--- src/rtl/adc_seq_pkg.sv ---
// adc_seq_pkg -- shared constants, sample type and channel-selection helper
// for the ADC sequencer.
//
// Contents:
//   NUM_CH, ADC_DW, CH_W, SMP_W : channel count, ADC word width, channel tag
//                                 width, packed sample width
//   sample_t                    : packed {channel, data} sample word
//   next_channel()              : lowest enabled channel above cur, wrapping

package adc_seq_pkg;

    localparam int NUM_CH = 4;
    localparam int ADC_DW = 12;
    localparam int CH_W   = 2;
    localparam int SMP_W  = CH_W + ADC_DW;

    typedef struct packed {
        logic [CH_W-1:0]   channel;
        logic [ADC_DW-1:0] data;
    } sample_t;

    // Scans cur+1, cur+2, ... modulo NUM_CH and returns the first enabled
    // index. The last candidate is cur itself, so a single-bit mask keeps
    // selecting the same channel. Returns cur when the mask is empty; the
    // caller handles that case separately.
    function automatic logic [CH_W-1:0] next_channel(
        input logic [NUM_CH-1:0] mask,
        input logic [CH_W-1:0]   cur
    );
        logic [CH_W-1:0] result;
        logic [CH_W-1:0] idx;
        logic            found;
        result = cur;
        found  = 1'b0;
        for (int i = 1; i <= NUM_CH; i++) begin
            idx = cur + i[CH_W-1:0];
            if (!found && mask[idx]) begin
                result = idx;
                found  = 1'b1;
            end
        end
        return result;
    endfunction

endpackage

--- src/rtl/sample_fifo.sv ---
// sample_fifo -- synchronous first-word-fall-through FIFO.
//
// Ports:
//   clk, rst_n : clock, asynchronous active-low reset (empties the FIFO)
//   push       : write push_data; ignored when full unless pop is accepted
//                in the same cycle
//   push_data  : word to write
//   pop        : remove the head word; ignored when empty
//   pop_data   : current head word (zero while empty); a word written into
//                an empty FIFO becomes visible the cycle after the push
//   full/empty : occupancy flags
//
// DEPTH must be a power of two (pointers wrap by overflow), minimum 2.

module sample_fifo #(
    parameter int DEPTH = 4,
    parameter int WIDTH = 14
) (
    input  logic             clk,
    input  logic             rst_n,
    input  logic             push,
    input  logic [WIDTH-1:0] push_data,
    input  logic             pop,
    output logic [WIDTH-1:0] pop_data,
    output logic             full,
    output logic             empty
);

    localparam int AW = (DEPTH > 1) ? $clog2(DEPTH) : 1;
    localparam logic [AW:0] FULL_CNT = (AW+1)'(DEPTH);

    logic [WIDTH-1:0] mem [DEPTH];
    logic [AW-1:0]    wr_ptr;
    logic [AW-1:0]    rd_ptr;
    logic [AW:0]      count;
    logic             do_push;
    logic             do_pop;

    assign empty   = (count == '0);
    assign full    = (count == FULL_CNT);
    assign do_pop  = pop && !empty;
    // When full, a same-cycle pop frees the head slot, which is exactly
    // where wr_ptr points, so the write can be accepted.
    assign do_push = push && (!full || do_pop);

    assign pop_data = empty ? '0 : mem[rd_ptr];

    always_ff @(posedge clk or negedge rst_n) begin
        if (!rst_n) begin
            wr_ptr <= '0;
            rd_ptr <= '0;
            count  <= '0;
        end else begin
            if (do_push) begin
                wr_ptr <= wr_ptr + 1'b1;
            end
            if (do_pop) begin
                rd_ptr <= rd_ptr + 1'b1;
            end
            case ({do_push, do_pop})
                2'b10:   count <= count + 1'b1;
                2'b01:   count <= count - 1'b1;
                default: count <= count;
            endcase
        end
    end

    // Storage needs no reset: nothing is read while empty.
    always_ff @(posedge clk) begin
        if (do_push) begin
            mem[wr_ptr] <= push_data;
        end
    end

endmodule

--- src/rtl/adc_sequencer.sv ---
// adc_sequencer -- round-robin ADC channel sequencer with tagged sample FIFO.
//
// A free-running frame counter (0..FRAME_LEN-1) paces ADC conversions. At
// the last count of each frame the enable mask is sampled and the next
// enabled channel is registered onto adc_addr. The conversion result for
// the address issued in frame N is returned in frame N+1 and captured at
// count 0 of frame N+2, so a two-deep tag pipeline (issued, pending) keeps
// each captured word paired with the channel that produced it.
//
// Ports:
//   clk        : clock (also the ADC serial clock)
//   rst_n      : asynchronous active-low reset
//   ch_en      : per-channel enable mask, sampled once per frame
//   adc_data   : conversion word from the ADC interface
//   adc_addr   : channel address driven to the ADC interface
//   smp_valid  : sample available (FIFO non-empty)
//   smp_ready  : consumer accepts the sample
//   smp_data   : sample value
//   smp_ch     : channel tag of smp_data
//   drop_cnt   : saturating count of samples dropped on a full FIFO
//                (only present when ADC_SEQ_DROP_CNT_EN is defined)
//
// Handshake: a sample transfers, and the FIFO pops, exactly on a cycle
// where smp_valid && smp_ready; while smp_valid is high and smp_ready is
// low, smp_data/smp_ch hold their value.
//
// Build option: define ADC_SEQ_DROP_CNT_EN to add the drop_cnt port.

module adc_sequencer
    import adc_seq_pkg::*;
#(
    parameter int FRAME_LEN  = 16,
    parameter int FIFO_DEPTH = 4
) (
    input  logic        clk,
    input  logic        rst_n,
    input  logic [3:0]  ch_en,
    input  logic [11:0] adc_data,
    output logic [1:0]  adc_addr,
    output logic        smp_valid,
    input  logic        smp_ready,
    output logic [11:0] smp_data,
    output logic [1:0]  smp_ch
`ifdef ADC_SEQ_DROP_CNT_EN
    ,
    output logic [7:0]  drop_cnt
`endif
);

    localparam int                FCNT_W    = (FRAME_LEN > 1) ? $clog2(FRAME_LEN) : 1;
    localparam logic [FCNT_W-1:0] FCNT_LAST = FCNT_W'(FRAME_LEN - 1);

    logic [FCNT_W-1:0] fcnt;
    logic [CH_W-1:0]   cur_ch;
    logic [CH_W-1:0]   nxt_ch;
    logic              iss_vld;
    logic [CH_W-1:0]   iss_ch;
    logic              pnd_vld;
    logic [CH_W-1:0]   pnd_ch;
    logic              frame_end;
    logic              capture;

    logic              push_req;
    logic              push_acc;
    logic              pop;
    logic              fifo_full;
    logic              fifo_empty;
    sample_t           push_smp;
    sample_t           head_smp;

    assign frame_end = (fcnt == FCNT_LAST);
    assign capture   = (fcnt == '0);
    assign nxt_ch    = next_channel(ch_en, cur_ch);

    // Frame counter, channel selection and tag pipeline.
    always_ff @(posedge clk or negedge rst_n) begin
        if (!rst_n) begin
            fcnt     <= '0;
            cur_ch   <= CH_W'(NUM_CH - 1);
            adc_addr <= '0;
            iss_vld  <= 1'b0;
            iss_ch   <= '0;
            pnd_vld  <= 1'b0;
            pnd_ch   <= '0;
        end else begin
            fcnt <= frame_end ? '0 : fcnt + 1'b1;
            if (frame_end) begin
                pnd_vld <= iss_vld;
                pnd_ch  <= iss_ch;
                if (ch_en == '0) begin
                    // Nothing enabled: keep the address, issue an untagged frame.
                    iss_vld <= 1'b0;
                end else begin
                    cur_ch   <= nxt_ch;
                    adc_addr <= nxt_ch;
                    iss_vld  <= 1'b1;
                    iss_ch   <= nxt_ch;
                end
            end
        end
    end

    assign push_req = capture && pnd_vld;
    assign push_smp = {pnd_ch, adc_data};
    assign pop      = smp_valid && smp_ready;
    // A push onto a full FIFO survives only if the head leaves this cycle.
    assign push_acc = push_req && (!fifo_full || pop);

    sample_fifo #(
        .DEPTH (FIFO_DEPTH),
        .WIDTH (SMP_W)
    ) u_fifo (
        .clk       (clk),
        .rst_n     (rst_n),
        .push      (push_acc),
        .push_data (push_smp),
        .pop       (pop),
        .pop_data  (head_smp),
        .full      (fifo_full),
        .empty     (fifo_empty)
    );

    assign smp_valid = !fifo_empty;
    assign smp_data  = head_smp.data;
    assign smp_ch    = head_smp.channel;

`ifdef ADC_SEQ_DROP_CNT_EN
    logic drop;

    assign drop = push_req && !push_acc;

    always_ff @(posedge clk or negedge rst_n) begin
        if (!rst_n) begin
            drop_cnt <= '0;
        end else if (drop && (drop_cnt != 8'hFF)) begin
            drop_cnt <= drop_cnt + 1'b1;
        end
    end
`endif

endmodule

--- config.mk ---
export PLATFORM = asap7
export DESIGN_NAME = adc_sequencer
export DESIGN_NICKNAME = d
export VERILOG_FILES = /design/src/rtl/adc_seq_pkg.sv /design/src/rtl/sample_fifo.sv /design/src/rtl/adc_sequencer.sv
export SDC_FILE = /design/constraint.sdc
export NUM_CORES = 1
export LEC_CHECK = 0
export BUFFER_PORTS_ARGS = -buffer_cell BUFx3_ASAP7_75t_R
export CORE_MARGIN = 2
export CORE_UTILIZATION = 32
export CORNER = BC
export DETAILED_ROUTE_END_ITERATION = 10
export PLACE_DENSITY_LB_ADDON = 0.15
export REMOVE_ABC_BUFFERS = 1
export SYNTH_ARGS = -nofsm -noshare
export SYNTH_HDL_FRONTEND = slang
export SYNTH_SLANG_ARGS = --single-unit
export TNS_END_PERCENT = 5
--- constraint.sdc ---
# times in ps, capacitances in fF
create_clock -name clk -period 470 [get_ports clk]
set_input_delay 47 -clock clk [delete_from_list [all_inputs] [get_ports clk]]
set_output_delay 47 -clock clk [all_outputs]
set_load 0.5 [all_outputs]
==> out/qor.yml, run 1 <==
run_status:
  status: "complete, no violations"
floorplanning:
  io_pins: 36
  die-area_um2: 302
  fp.dieW_um: 17.4
  core_area_um2: 172
  start_util_pct: 33.3
  die_h_um: 17.4
  rows: 48
grt:
  grt_pass1_vias: 3714
  grt_max_degree: 61
  grt_usage_pct: 5.01
  grt_overflow: 0
  grt_pass1_wl_um: 1920
clocking:
  root_buffer: "BUFx4"
  numCtsBuffers: 9
  clk_pin_slew_worst_paths_ps: 18
  clock_sink_count: 75
  insertion_delay_ps: 48
  clockBufferDepth: 2
  postCtsSetupRepairBufs: 0
  htreeDepth: 3
  cts_tree: "built"
place:
  place.gp.congestion: 0.523
  dp_slack_ps: 212
  dpl-instance-area_um2: 61.0
  io_buffer_count: 35
  dp_hpwl_um: 762
routing:
  vias_per_cell: 7.08
  route.detailed.drc: 0
  drt_iter0_drc: 93
  drtPass1Iterations: 3
  post_drt_wl_per_cell_um: 2.14
  postRouteAntennaNets: 0
  drt_wl_total_um: 1240
  vias: 4095
yosys:
  synth.distinct_cells: 29
  yosysMostFrequentCell: "INVx1"
  synth_commonest_cells: "INVx1 (68), DFFHQNx1 (56), AND4x1 (44), NAND2x1 (37), BUFx2 (30)"
  async_reset_ff_share_pct: 25.3
  syn_inst: 449
  ys_ff_latch: 75
  synth_flop_cell: "DFFHQNx1"
  yosysTopAreaCell: "DFFHQNx1"
  yosysSeqAreaShare_pct: 41.0
  syn_avg_cell_area_um2: 0.128
  synth_area_um2: 57.3
  synth.area.top_cells: "DFFHQNx1 (28%), DFFASRHQNx1 (13%), AND4x1 (7.8%)"
  yosys_warnings: 1
  synth_top_area_share_pct: 28.5
timing:
  max-slew-margin-rel_pct: 60.3
  fmax_mhz: 3230
  fin_crit_ps: 309
  final.setup.worst_slack_ps: 161
  clock-skew-final_ps: 3.16
  rsz0062_at_grt: "false"
  tns_ps: 0
  hold_violations: 0
  fin_crit_sh_pct: 65.8
  tightest_slew_ps: 127
  drv_slew: 0
  setup_viol: 0
final_layout:
  stdcell_area_um2: 63.0
  n_antenna_cell: 0
  fin_nets: 497
  drive_above_1_share_pct: 31.1
  syn_to_final_growth_pct: 9.97
worst_setup_path:
  end_kind: "primary output"
  crit_slowest_cell: "DFFASRHQNx1"
  critPathLaunchType: "flip-flop"
  cp_max_fo: 16
  critical_path_arrival_ps: 262
  path_class: "flip-flop to primary output"
  required_ps: 423
  ff2ff_path_depth: 5
  cp_cell_sequence: "INVx1, OA211x2, OA21x2, BUFx3"
  cpPeakStageDelay_ps: 81
power_and_ir_drop:
  leakagePower_nw: 35.1
  powerDensity_mw_per_mm2: 11900
  max-vdd-ir-drop_mv: 2.70
flow_run:
  cap_violations: 0
worst_hold_path:
  hold_class: "primary input to async pin"
-- layout make-up --
class,instances,area (um^2)
fill,862,109
multi-input combinational,266,27.5
sequential,75,23.5
timing repair buffer,39,3.40
inverter,68,2.97
tap,96,2.80
clock buffer,13,1.82
tie,19,0.831
clock inverter,2,0.175
-- per-stage QoR --
stage	total power, mW	utilization (%)	hold WS (ps)	cells
2_1_floorplan	0.494	-	21.2	428
3_3_place_gp	0.573	35.4	36.2	562
3_5_place_dp	0.573	35.4	36.5	562
4_1_cts	0.760	36.6	9.94	578
5_1_grt	0.781	36.6	9.10	578
6_report	0.753	36.6	10.7	578
-- metal layers --
layer	GRT usage [%]	vias up	wire, um
M7	0	-	0
M6	0	0	0
M5	1.23	0	25
M4	2.01	33	78
M3	10.1	164	608
M2	11.0	2293	524
M1	-	1605	-
-- flip-flops by register name, indices dropped and copies added, names as in the netlist --
signal / count
cur_ch: 2
fcnt: 4
iss_ch: 2
iss_vld: 1
pnd_ch: 2
pnd_vld: 1
u_fifo.count: 3
u_fifo.mem: 56
u_fifo.rd_ptr: 2
u_fifo.wr_ptr: 2
-- path summary, 6_finish.rpt --
check | slack, ps | endpoint | start
hold reg to reg | 37 | u_fifo.mem[1][12]$_DFFE_PP_ | u_fifo.mem[1][12]$_DFFE_PP_
max in group asynchronous | 427 | cur_ch[1]$_DFFE_PN1P_ | rst_n
setup / recovery | 161 | smp_data[8] | u_fifo.rd_ptr[1]$_DFFE_PN0P_
hold / removal | 11 | fcnt[1]$_DFF_PN0_ | rst_n
setup reg to reg | 211 | u_fifo.mem[1][1]$_DFFE_PP_ | u_fifo.count[0]$_DFFE_PN0P_
min in group clk | 20 | u_fifo.mem[3][7]$_DFFE_PP_ | adc_data[7]
-- layout by cell type, fill, tap and decap left out --
cell type    Yosys  final
INVx1           68     68
DFFHQNx1        56     56
AND4x1          44     44
BUFx3            4     38
NAND2x1         37     37
OA211x2         29     29
AO21x2          27     27
AO21x1          24     24
OA21x2          20     20
AOI21x1         19     19
DFFASRHQNx1     19     19
TIEHIx1          1     19
AND5x1          15     15
NOR2x1          11     11
BUFx4            0      9
AND2x2           7      7
OR3x1            5      5
OR4x1            5      5
XNOR2x2          4      4
AND3x1           4      4
OR4x2            4      4
OAI21x1          2      2
OR2x2            2      2
AO32x1           2      2
AO31x2           2      2
BUFx4f           0      2
XOR2x2           1      1
AOI211x1         1      1
OR5x1            1      1
INVx5            0      1
BUFx24           0      1
INVx3            0      1
BUFx12           0      1
BUFx2           30      1
-- logic make-up (layout without fill, tap and decap cells) --
family / count (synthesis) / in the layout / share of synthesized area [%]
other: 1 / 19 / 0.0763
and+or+nand+nor: 135 / 135 / 22.9
xor gates and xnor gates: 5 / 5 / 1.40
DFF: 75 / 75 / 41.0
AOI/OAI and AO/OA: 126 / 126 / 23.7
buffers and inverters: 107 / 122 / 10.9
-- repair_timing --
item | 4_1_cts | 5_1_grt
gates resized for setup | 0 | 0
hold endpoints to repair | 9 | 0
setup endpoints to repair | 0 | 0
hold buffers | 1 | 0
-- power by group --
group / switching [mW] / internal [mW] / total [mW]
combinational: 0.110 / 0.162 / 0.272
sequential: 0.0311 / 0.259 / 0.291
clock: 0.0894 / 0.101 / 0.191
total: 0.230 / 0.522 / 0.753
-- critical path: cells and delay by family, from the launching register on --
family	cells	cell delay (ps)
flops	1	81
buf+inv	2	66
compound gates	2	65
Power figures use the tool's default switching activity.
==> run 2, diff against run 1 <==
Clock period 470 ps to 290 ps, I/O delays scaled along.
==> run 2 against run 1 <==
Clock-buffer cell count decreased by 2. Cell count grew 1.4%. Sequential share of layout area fell by 0.19 points. Critical endpoint is now smp_data[2]. Clock power up 35%. Largest power group is now combinational logic.
==> out/qor.yml, run 2 (same netlist as run 1, synthesis figures left out) <==
routing:
  vias: 4154  # +1.4%
  drtPass1Iterations: 4  # +1
  postRouteAntennaNets: 0  # unchanged
  route.detailed.drc: 0  # unchanged
  drt_iter0_drc: 119  # +28%
  post_drt_wl_per_cell_um: 2.11  # -1.5%
  vias_per_cell: 7.09  # about the same
  drt_wl_total_um: 1240  # -0.16%
floorplanning:
  rows: 48  # unchanged
  core_area_um2: 172  # unchanged
  die-area_um2: 302  # unchanged
  start_util_pct: 33.3  # unchanged
  io_pins: 36  # unchanged
  die_h_um: 17.4  # unchanged
  fp.dieW_um: 17.4  # unchanged
grt:
  grt_overflow: 0  # unchanged
  grt_max_degree: 61  # unchanged
  grt_pass1_wl_um: 1920  # unchanged
  grt_pass1_vias: 3674  # -1.1%
  grt_usage_pct: 5.00  # -0.0083 points
timing:
  max-slew-margin-rel_pct: 63.2  # +2.9 points
  fin_crit_sh_pct: 90.8
  hold_slack_ps: 2.60  # -8.14 ps
  fmax_mhz: 3800
  clock-skew-final_ps: 3.07  # -0.0897 ps
  tns_ps: 0  # unchanged
  rsz0062_at_grt: "false"
  setup_viol: 0  # unchanged
  tightest_slew_ps: 118  # -9.34 ps
  fin_crit_ps: 263
  hold_violations: 0  # unchanged
  drv_slew: 0  # unchanged
final_layout:
  fin_nets: 505  # +1.6%
  n_antenna_cell: 0  # unchanged
  layoutNonFillerInstCount: 586  # +1.4%
  drive_above_1_share_pct: 32.2  # +1.1 points
  fillCellCount: 880  # +2.1%
  stdcell_area_um2: 63.4  # +0.51%
  multi_input_area_um2: 27.5  # unchanged
  final_common_cell: "INVx1"
  largest_register: "u_fifo.mem"
  mostFrequentLayoutCells: "INVx1 (68), DFFHQNx1 (56), AND4x1 (44)"
  syn_to_final_growth_pct: 10.5
  top_regs: "u_fifo.mem (56), fcnt (4), u_fifo.count (3)"
  final-seq-area_um2: 23.5  # unchanged
  largest_register_ffs: 56  # unchanged
clocking:
  postCtsSetupRepairBufs: 0  # unchanged
  root_buffer: "BUFx4"
  numCtsBuffers: 9  # unchanged
  clockBufferDepth: 2  # unchanged
  insertion_delay_ps: 48  # about the same
  clk_pin_slew_worst_paths_ps: 19  # about the same
  clock_sink_count: 75  # unchanged
  htreeDepth: 3  # unchanged
  cts_tree: "built"
worst_setup_path:
  critPathLaunchType: "flip-flop"
  crit_slowest_cell: "DFFASRHQNx1"
  end_kind: "primary output"
  cpPeakStageDelay_ps: 63  # -18 ps
  critical_path_arrival_ps: 234  # -28 ps
  cp_max_fo: 17  # +1
  path_class: "flip-flop to primary output"
  required_ps: 261  # -162 ps
  cp_cell_sequence: "AND2x2, NAND2x1, OA21x2, BUFx3"
  r2r_setup_slack_ps: 72  # -139 ps
flow_run:
  cap_violations: 0  # unchanged
power_and_ir_drop:
  power_mw: 1.18  # +56%
  max-vdd-ir-drop_mv: 4.17  # +55%
  powerDensity_mw_per_mm2: 18500  # +55%
  leakagePower_nw: 35.3  # +0.38%
place:
  io_buffer_count: 35  # unchanged
  dp_hpwl_um: 740  # -2.9%
  place.gp.congestion: 0.515  # -1.4%
  dpl.cell_count: 565  # +0.53%
  dpl-instance-area_um2: 61.4  # +0.62%
worst_hold_path:
  hold_class: "primary input to flip-flop"
run_status:
  status: "complete, no violations"
[run 2: report_power, final]
group	switching [mW]	leakage, nW	total (mW)	internal [mW]
Sequential	0.0351	10.8	0.456	0.421
Clock	0.144	1.21	0.257	0.113
Combinational	0.197	23.3	0.463	0.266
Total	0.376	35.3	1.18	0.799
[run 2: cell type report]
cell class | count | area share (%)
clock buffers | 11 | 2.00
multi-input cells | 266 | 43.4
well taps | 96 | 4.42
inverters | 68 | 4.69
tie cells | 19 | 1.31
repair buffers | 47 | 6.53
clock inverters | 4 | 0.483
flip-flops and latches | 75 | 37.1
[run 2: critical path, delay by kind of cell (launching register included)]
kind                   cells  cell delay, ps
AO/OA/AOI/OAI              1              27
buffers and inverters      1              12
flip-flops                 1              63
AND/OR/NAND/NOR            2              78
[run 2: repair_timing]
item	4_1_cts	5_1_grt
endpoints found under the hold margin	21	2
hold buffers	4	2
gates resized for setup	0	0
endpoints found under the setup margin	0	0
[run 2: final timing paths]
check,from,endpoint,depth (start not counted)
min reg2reg,u_fifo.mem[3][12]$_DFFE_PP_,u_fifo.mem[3][12]$_DFFE_PP_,1
min,adc_data[5],u_fifo.mem[3][5]$_DFFE_PP_,3
min in group asynchronous,rst_n,u_fifo.count[0]$_DFFE_PN0P_,3
max,u_fifo.count[0]$_DFFE_PN0P_,smp_data[2],4
max reg2reg,u_fifo.count[0]$_DFFE_PN0P_,u_fifo.mem[1][8]$_DFFE_PP_,5
max in group asynchronous,rst_n,cur_ch[0]$_DFFE_PN1P_,3
[run 2: per-stage QoR]
stage | utilization, % | worst slack [ps]
finish | 36.8 | 26.8
global route | 36.8 | 15.1
floorplan | - | 16.8
CTS | 36.7 | 25.1
detailed placement | 35.6 | 79.1
global placement | 35.6 | 81.1
[run 2: layer usage]
metal / share of wire [%] / wire [um] / track usage (%) / up-vias
M3: 48 / 588 / 9.43 / 192
M5: 2.1 / 26 / 1.20 / 0
M2: 43 / 526 / 11.6 / 2315
M4: 7.5 / 93 / 2.10 / 26
M1: - / - / - / 1621
M7: 0 / 0 / 0 / -
M6: 0 / 0 / 0 / 0
==> run 3, diff against run 2 <==
Settings changed: ABC_AREA from default to 1.
==> run 3 against run 2 <==
Synthesized area fell by 4.5%. Critical path type unchanged. Clock skew fell by 0.17 ps. Core utilization rose by 1.2 points. Sequential share of layout area rose by 0.37 points. Highest routed layer unchanged. Cell area fell by 0.99%. Maximum frequency rose by 4.7%. Die area fell by 3.5%. Total power rose by 80%. Largest power group unchanged. Combinational power rose by 120%.
==> out/qor.yml, run 3 <==
power_and_ir_drop:
  pwr-share-comb_pct: 48.3  # +8.9 points
  powerDensity_mw_per_mm2: 33700  # +82%
  intPower_mw: 1.36  # +70%
  switching_share_pct: 35.7  # +3.7 points
  pwr-share-seq_pct: 38.0  # -0.8 points
  clkPwrFrac_pct: 13.7  # -8.1 points
  max-vdd-ir-drop_mv: 5.47  # +31%
  leakagePower_nw: 33.7  # -4.4%
  power_mw: 2.11  # +80%
  p_sw_uw: 755  # +100%
timing:
  tightest_slew_ps: 106  # -11.5 ps
  max-slew-margin-rel_pct: 66.8  # +3.6 points
  clock-skew-final_ps: 2.89  # -0.174 ps
  rsz0062_at_grt: "false"
  tns_ps: 0  # unchanged
  drv_slew: 0  # unchanged
  fmax_mhz: 3980  # +4.7%
  hold_violations: 0  # unchanged
  fin_crit_ps: 251  # -11.9 ps
  setup_viol: 0  # unchanged
  fin_crit_sh_pct: 86.7  # -4.1 points
yosys:
  synthSimpleGateAreaFrac_pct: 17.7  # -5.2 points
  synth.area.top_cells: "DFFHQNx1 (30%), DFFASRHQNx1 (13%), AO21x1 (12%)"
  synth_top_area_share_pct: 29.8  # +1.4 points
  async_reset_ff_share_pct: 25.3  # unchanged
  yosys_warnings: 1  # unchanged
  syn_avg_cell_area_um2: 0.137  # +7.4%
  yosysTopAreaCell: "DFFHQNx1"
  synth_commonest_cells: "AO21x1 (72), DFFHQNx1 (56), NAND2x1 (49), AOI21x1 (34)"
  synth_compound_area_share_pct: 30.4  # +6.7 points
  synth_area_um2: 54.7  # -4.5%
  syn_inst: 399  # -11%
  ys_ff_latch: 75  # unchanged
  synth_flop_cell: "DFFHQNx1"
  synth_adder_area_share_pct: 0  # unchanged
  yosysSeqAreaShare_pct: 43.0  # +1.9 points
  yosysMostFrequentCell: "AO21x1"
  synth_xor_area_share_pct: 2.93  # +1.5 points
  synth_comb_area_leader: "compound AO/OA/AOI/OAI gates"
  synth.distinct_cells: 25  # -14%
worst_setup_path:
  critical_path_arrival_ps: 222  # -12 ps
  r2r-end: "u_fifo.mem[3][6]$_DFFE_PP_"
  required_ps: 261  # about the same
  crit_start: "u_fifo.rd_ptr[1]$_DFFE_PN0P_"
  end_kind: "primary output"
  critPathLaunchType: "flip-flop"
  path_class: "flip-flop to primary output"
  ff2ff_path_depth: 7  # +2
  r2r-start: "u_fifo.count[1]$_DFFE_PN0P_"
  r2r_setup_slack_ps: 47  # -26 ps
  cp_max_fo: 17  # unchanged
  critPathCapture: "smp_ch[0]"
final_layout:
  largest_register: "u_fifo.mem"
  final_common_cell: "AO21x1"
  largest_register_ffs: 56  # unchanged
  top_regs: "u_fifo.mem (56), fcnt (4), u_fifo.count (3)"
  mostFrequentLayoutCells: "AO21x1 (72), DFFHQNx1 (56), NAND2x1 (49)"
  fin_nets: 481  # -4.8%
  fillCellCount: 833  # -5.3%
  drive_above_1_share_pct: 27.1  # -5.1 points
  syn_to_final_growth_pct: 14.6
  n_antenna_cell: 0  # unchanged
place:
  dp_hpwl_um: 711  # -4.0%
  place.gp.congestion: 0.529  # +2.6%
  io_buffer_count: 35  # unchanged
floorplanning:
  fp.dieW_um: 17.1  # -1.8%
  core_area_um2: 165  # -4.1%
  die_h_um: 17.1  # -1.8%
  rows: 47  # -2.1%
  die-area_um2: 292  # -3.5%
  io_pins: 36  # unchanged
  start_util_pct: 33.1  # -0.16 points
grt:
  grt_pass1_wl_um: 1670  # -13%
  grt_max_degree: 29  # -52%
  grt_overflow: 0  # unchanged
  grt_pass1_vias: 3359  # -8.6%
  grt_usage_pct: 4.56  # -0.44 points
flow_run:
  cap_violations: 0  # unchanged
clocking:
  htreeDepth: 3  # unchanged
  ctsHoldBuffers: 14  # +10
  cts_tree: "built"
  clockBufferDepth: 2  # unchanged
  insertion_delay_ps: 47  # about the same
  root_buffer: "BUFx4"
  cts_resized: 0  # unchanged
  clk_pin_slew_worst_paths_ps: 17  # -2 ps
  clock_sink_count: 75  # unchanged
  postCtsSetupRepairBufs: 0  # unchanged
  numCtsBuffers: 9  # unchanged
routing:
  route.detailed.drc: 0  # unchanged
  vias: 3471  # -16%
  m2_length_um: 438  # -17%
  route.m4.wl_um: 72  # -23%
  postRouteAntennaNets: 0  # unchanged
  vias_per_cell: 6.21  # -12%
  drt_iter0_drc: 77  # -35%
  post_drt_wl_per_cell_um: 1.84  # -13%
  wl_m3_um: 491  # -16%
  highest_layer: "M5"
  drt_wl_total_um: 1030  # -17%
  drtPass1Iterations: 3  # -1
run_status:
  status: "complete, no violations"
worst_hold_path:
  hold_class: "primary input to flip-flop"
[run 3: cell count changes in the layout (fill, tap and decap cells not counted), moves of 12 or more]
cell     delta
AND4x1     -43
AND5x1     -15
AO21x1     +48
AO21x2     -27
AOI21x1    +15
INVx1      -44
NAND2x1    +12
NOR2x1     +18
OA211x2    -29
OAI21x1    +25
[run 3: through the flow]
| stage | hold slack [ps] | utilization, % | std cells | area (um^2) | setup slack, ps |
|---|---|---|---|---|---|
| final | 7.13 | 38.0 | 559 | 62.7 | 38.7 |
| after global routing | 3.59 | 38.0 | 559 | 62.7 | 26.8 |
| after CTS | 5.06 | 38.0 | 559 | 62.7 | 37.7 |
| after detailed placement | 33.1 | 36.3 | 531 | 59.9 | 55.3 |
| after global placement | 32.7 | 36.3 | 531 | 59.9 | 56.3 |
| after floorplan | 3.21 | - | 397 | 53.6 | 37.2 |
[run 3: per-layer routing]
| metal | up-vias | GRT usage (%) |
|---|---|---|
| M1 | 1433 | - |
| M7 | - | 0 |
| M4 | 25 | 2.18 |
| M5 | 0 | 1.36 |
| M6 | 0 | 0 |
| M2 | 1912 | 10.1 |
| M3 | 101 | 8.69 |
[run 3: final cells by class]
type / instances / area [um^2] / area share, %
tie: 19 / 0.831 / 1.32
inverter: 28 / 1.28 / 2.05
sequential: 75 / 23.5 / 37.5
clock inverter: 1 / 0.0583 / 0.0930
timing repair buffer: 54 / 4.58 / 7.30
multi-input combinational: 275 / 27.9 / 44.5
tap: 94 / 2.74 / 4.37
clock buffer: 13 / 1.78 / 2.84
[run 3: cells by family (layout without fill, tap and decap cells)]
group	after synthesis	count (layout)
AOI/OAI and AO/OA	164	164
xor gates and xnor gates	10	10
buffers and inverters	48	96
DFF	75	75
other	1	19
and+or+nand+nor	101	101
[run 3: critical path: stages, from the launching register on]
cell,delay [ps]
DFFASRHQNx1,44
INVx1,34
BUFx6f,30
AO21x1,19
AO21x1,17
AOI21x1,11
BUFx3,16
[run 3: worst min-delay path by stage]
stage | endpoint | depth (start not counted) | startpoint
floorplan | cur_ch[0]$_DFFE_PN1P_ | 0 | rst_n
global route | u_fifo.mem[1][5]$_DFFE_PP_ | 4 | adc_data[5]
global placement | fcnt[0]$_DFF_PN0_ | 0 | fcnt[0]$_DFF_PN0_
finish | u_fifo.mem[1][5]$_DFFE_PP_ | 4 | adc_data[5]
detailed placement | fcnt[0]$_DFF_PN0_ | 0 | fcnt[0]$_DFF_PN0_
CTS | u_fifo.mem[1][5]$_DFFE_PP_ | 4 | adc_data[5]
[run 3: power groups by stage]
stage | Combinational (mW) | Clock, mW | Sequential (mW)
final | 1.02 | 0.290 | 0.803
after global routing | 1.08 | 0.307 | 0.816
after CTS | 1.04 | 0.296 | 0.805
after detailed placement | 1.03 | 0 | 0.820
after global placement | 1.03 | 0 | 0.819
after floorplan | 0.771 | 0 | 0.833
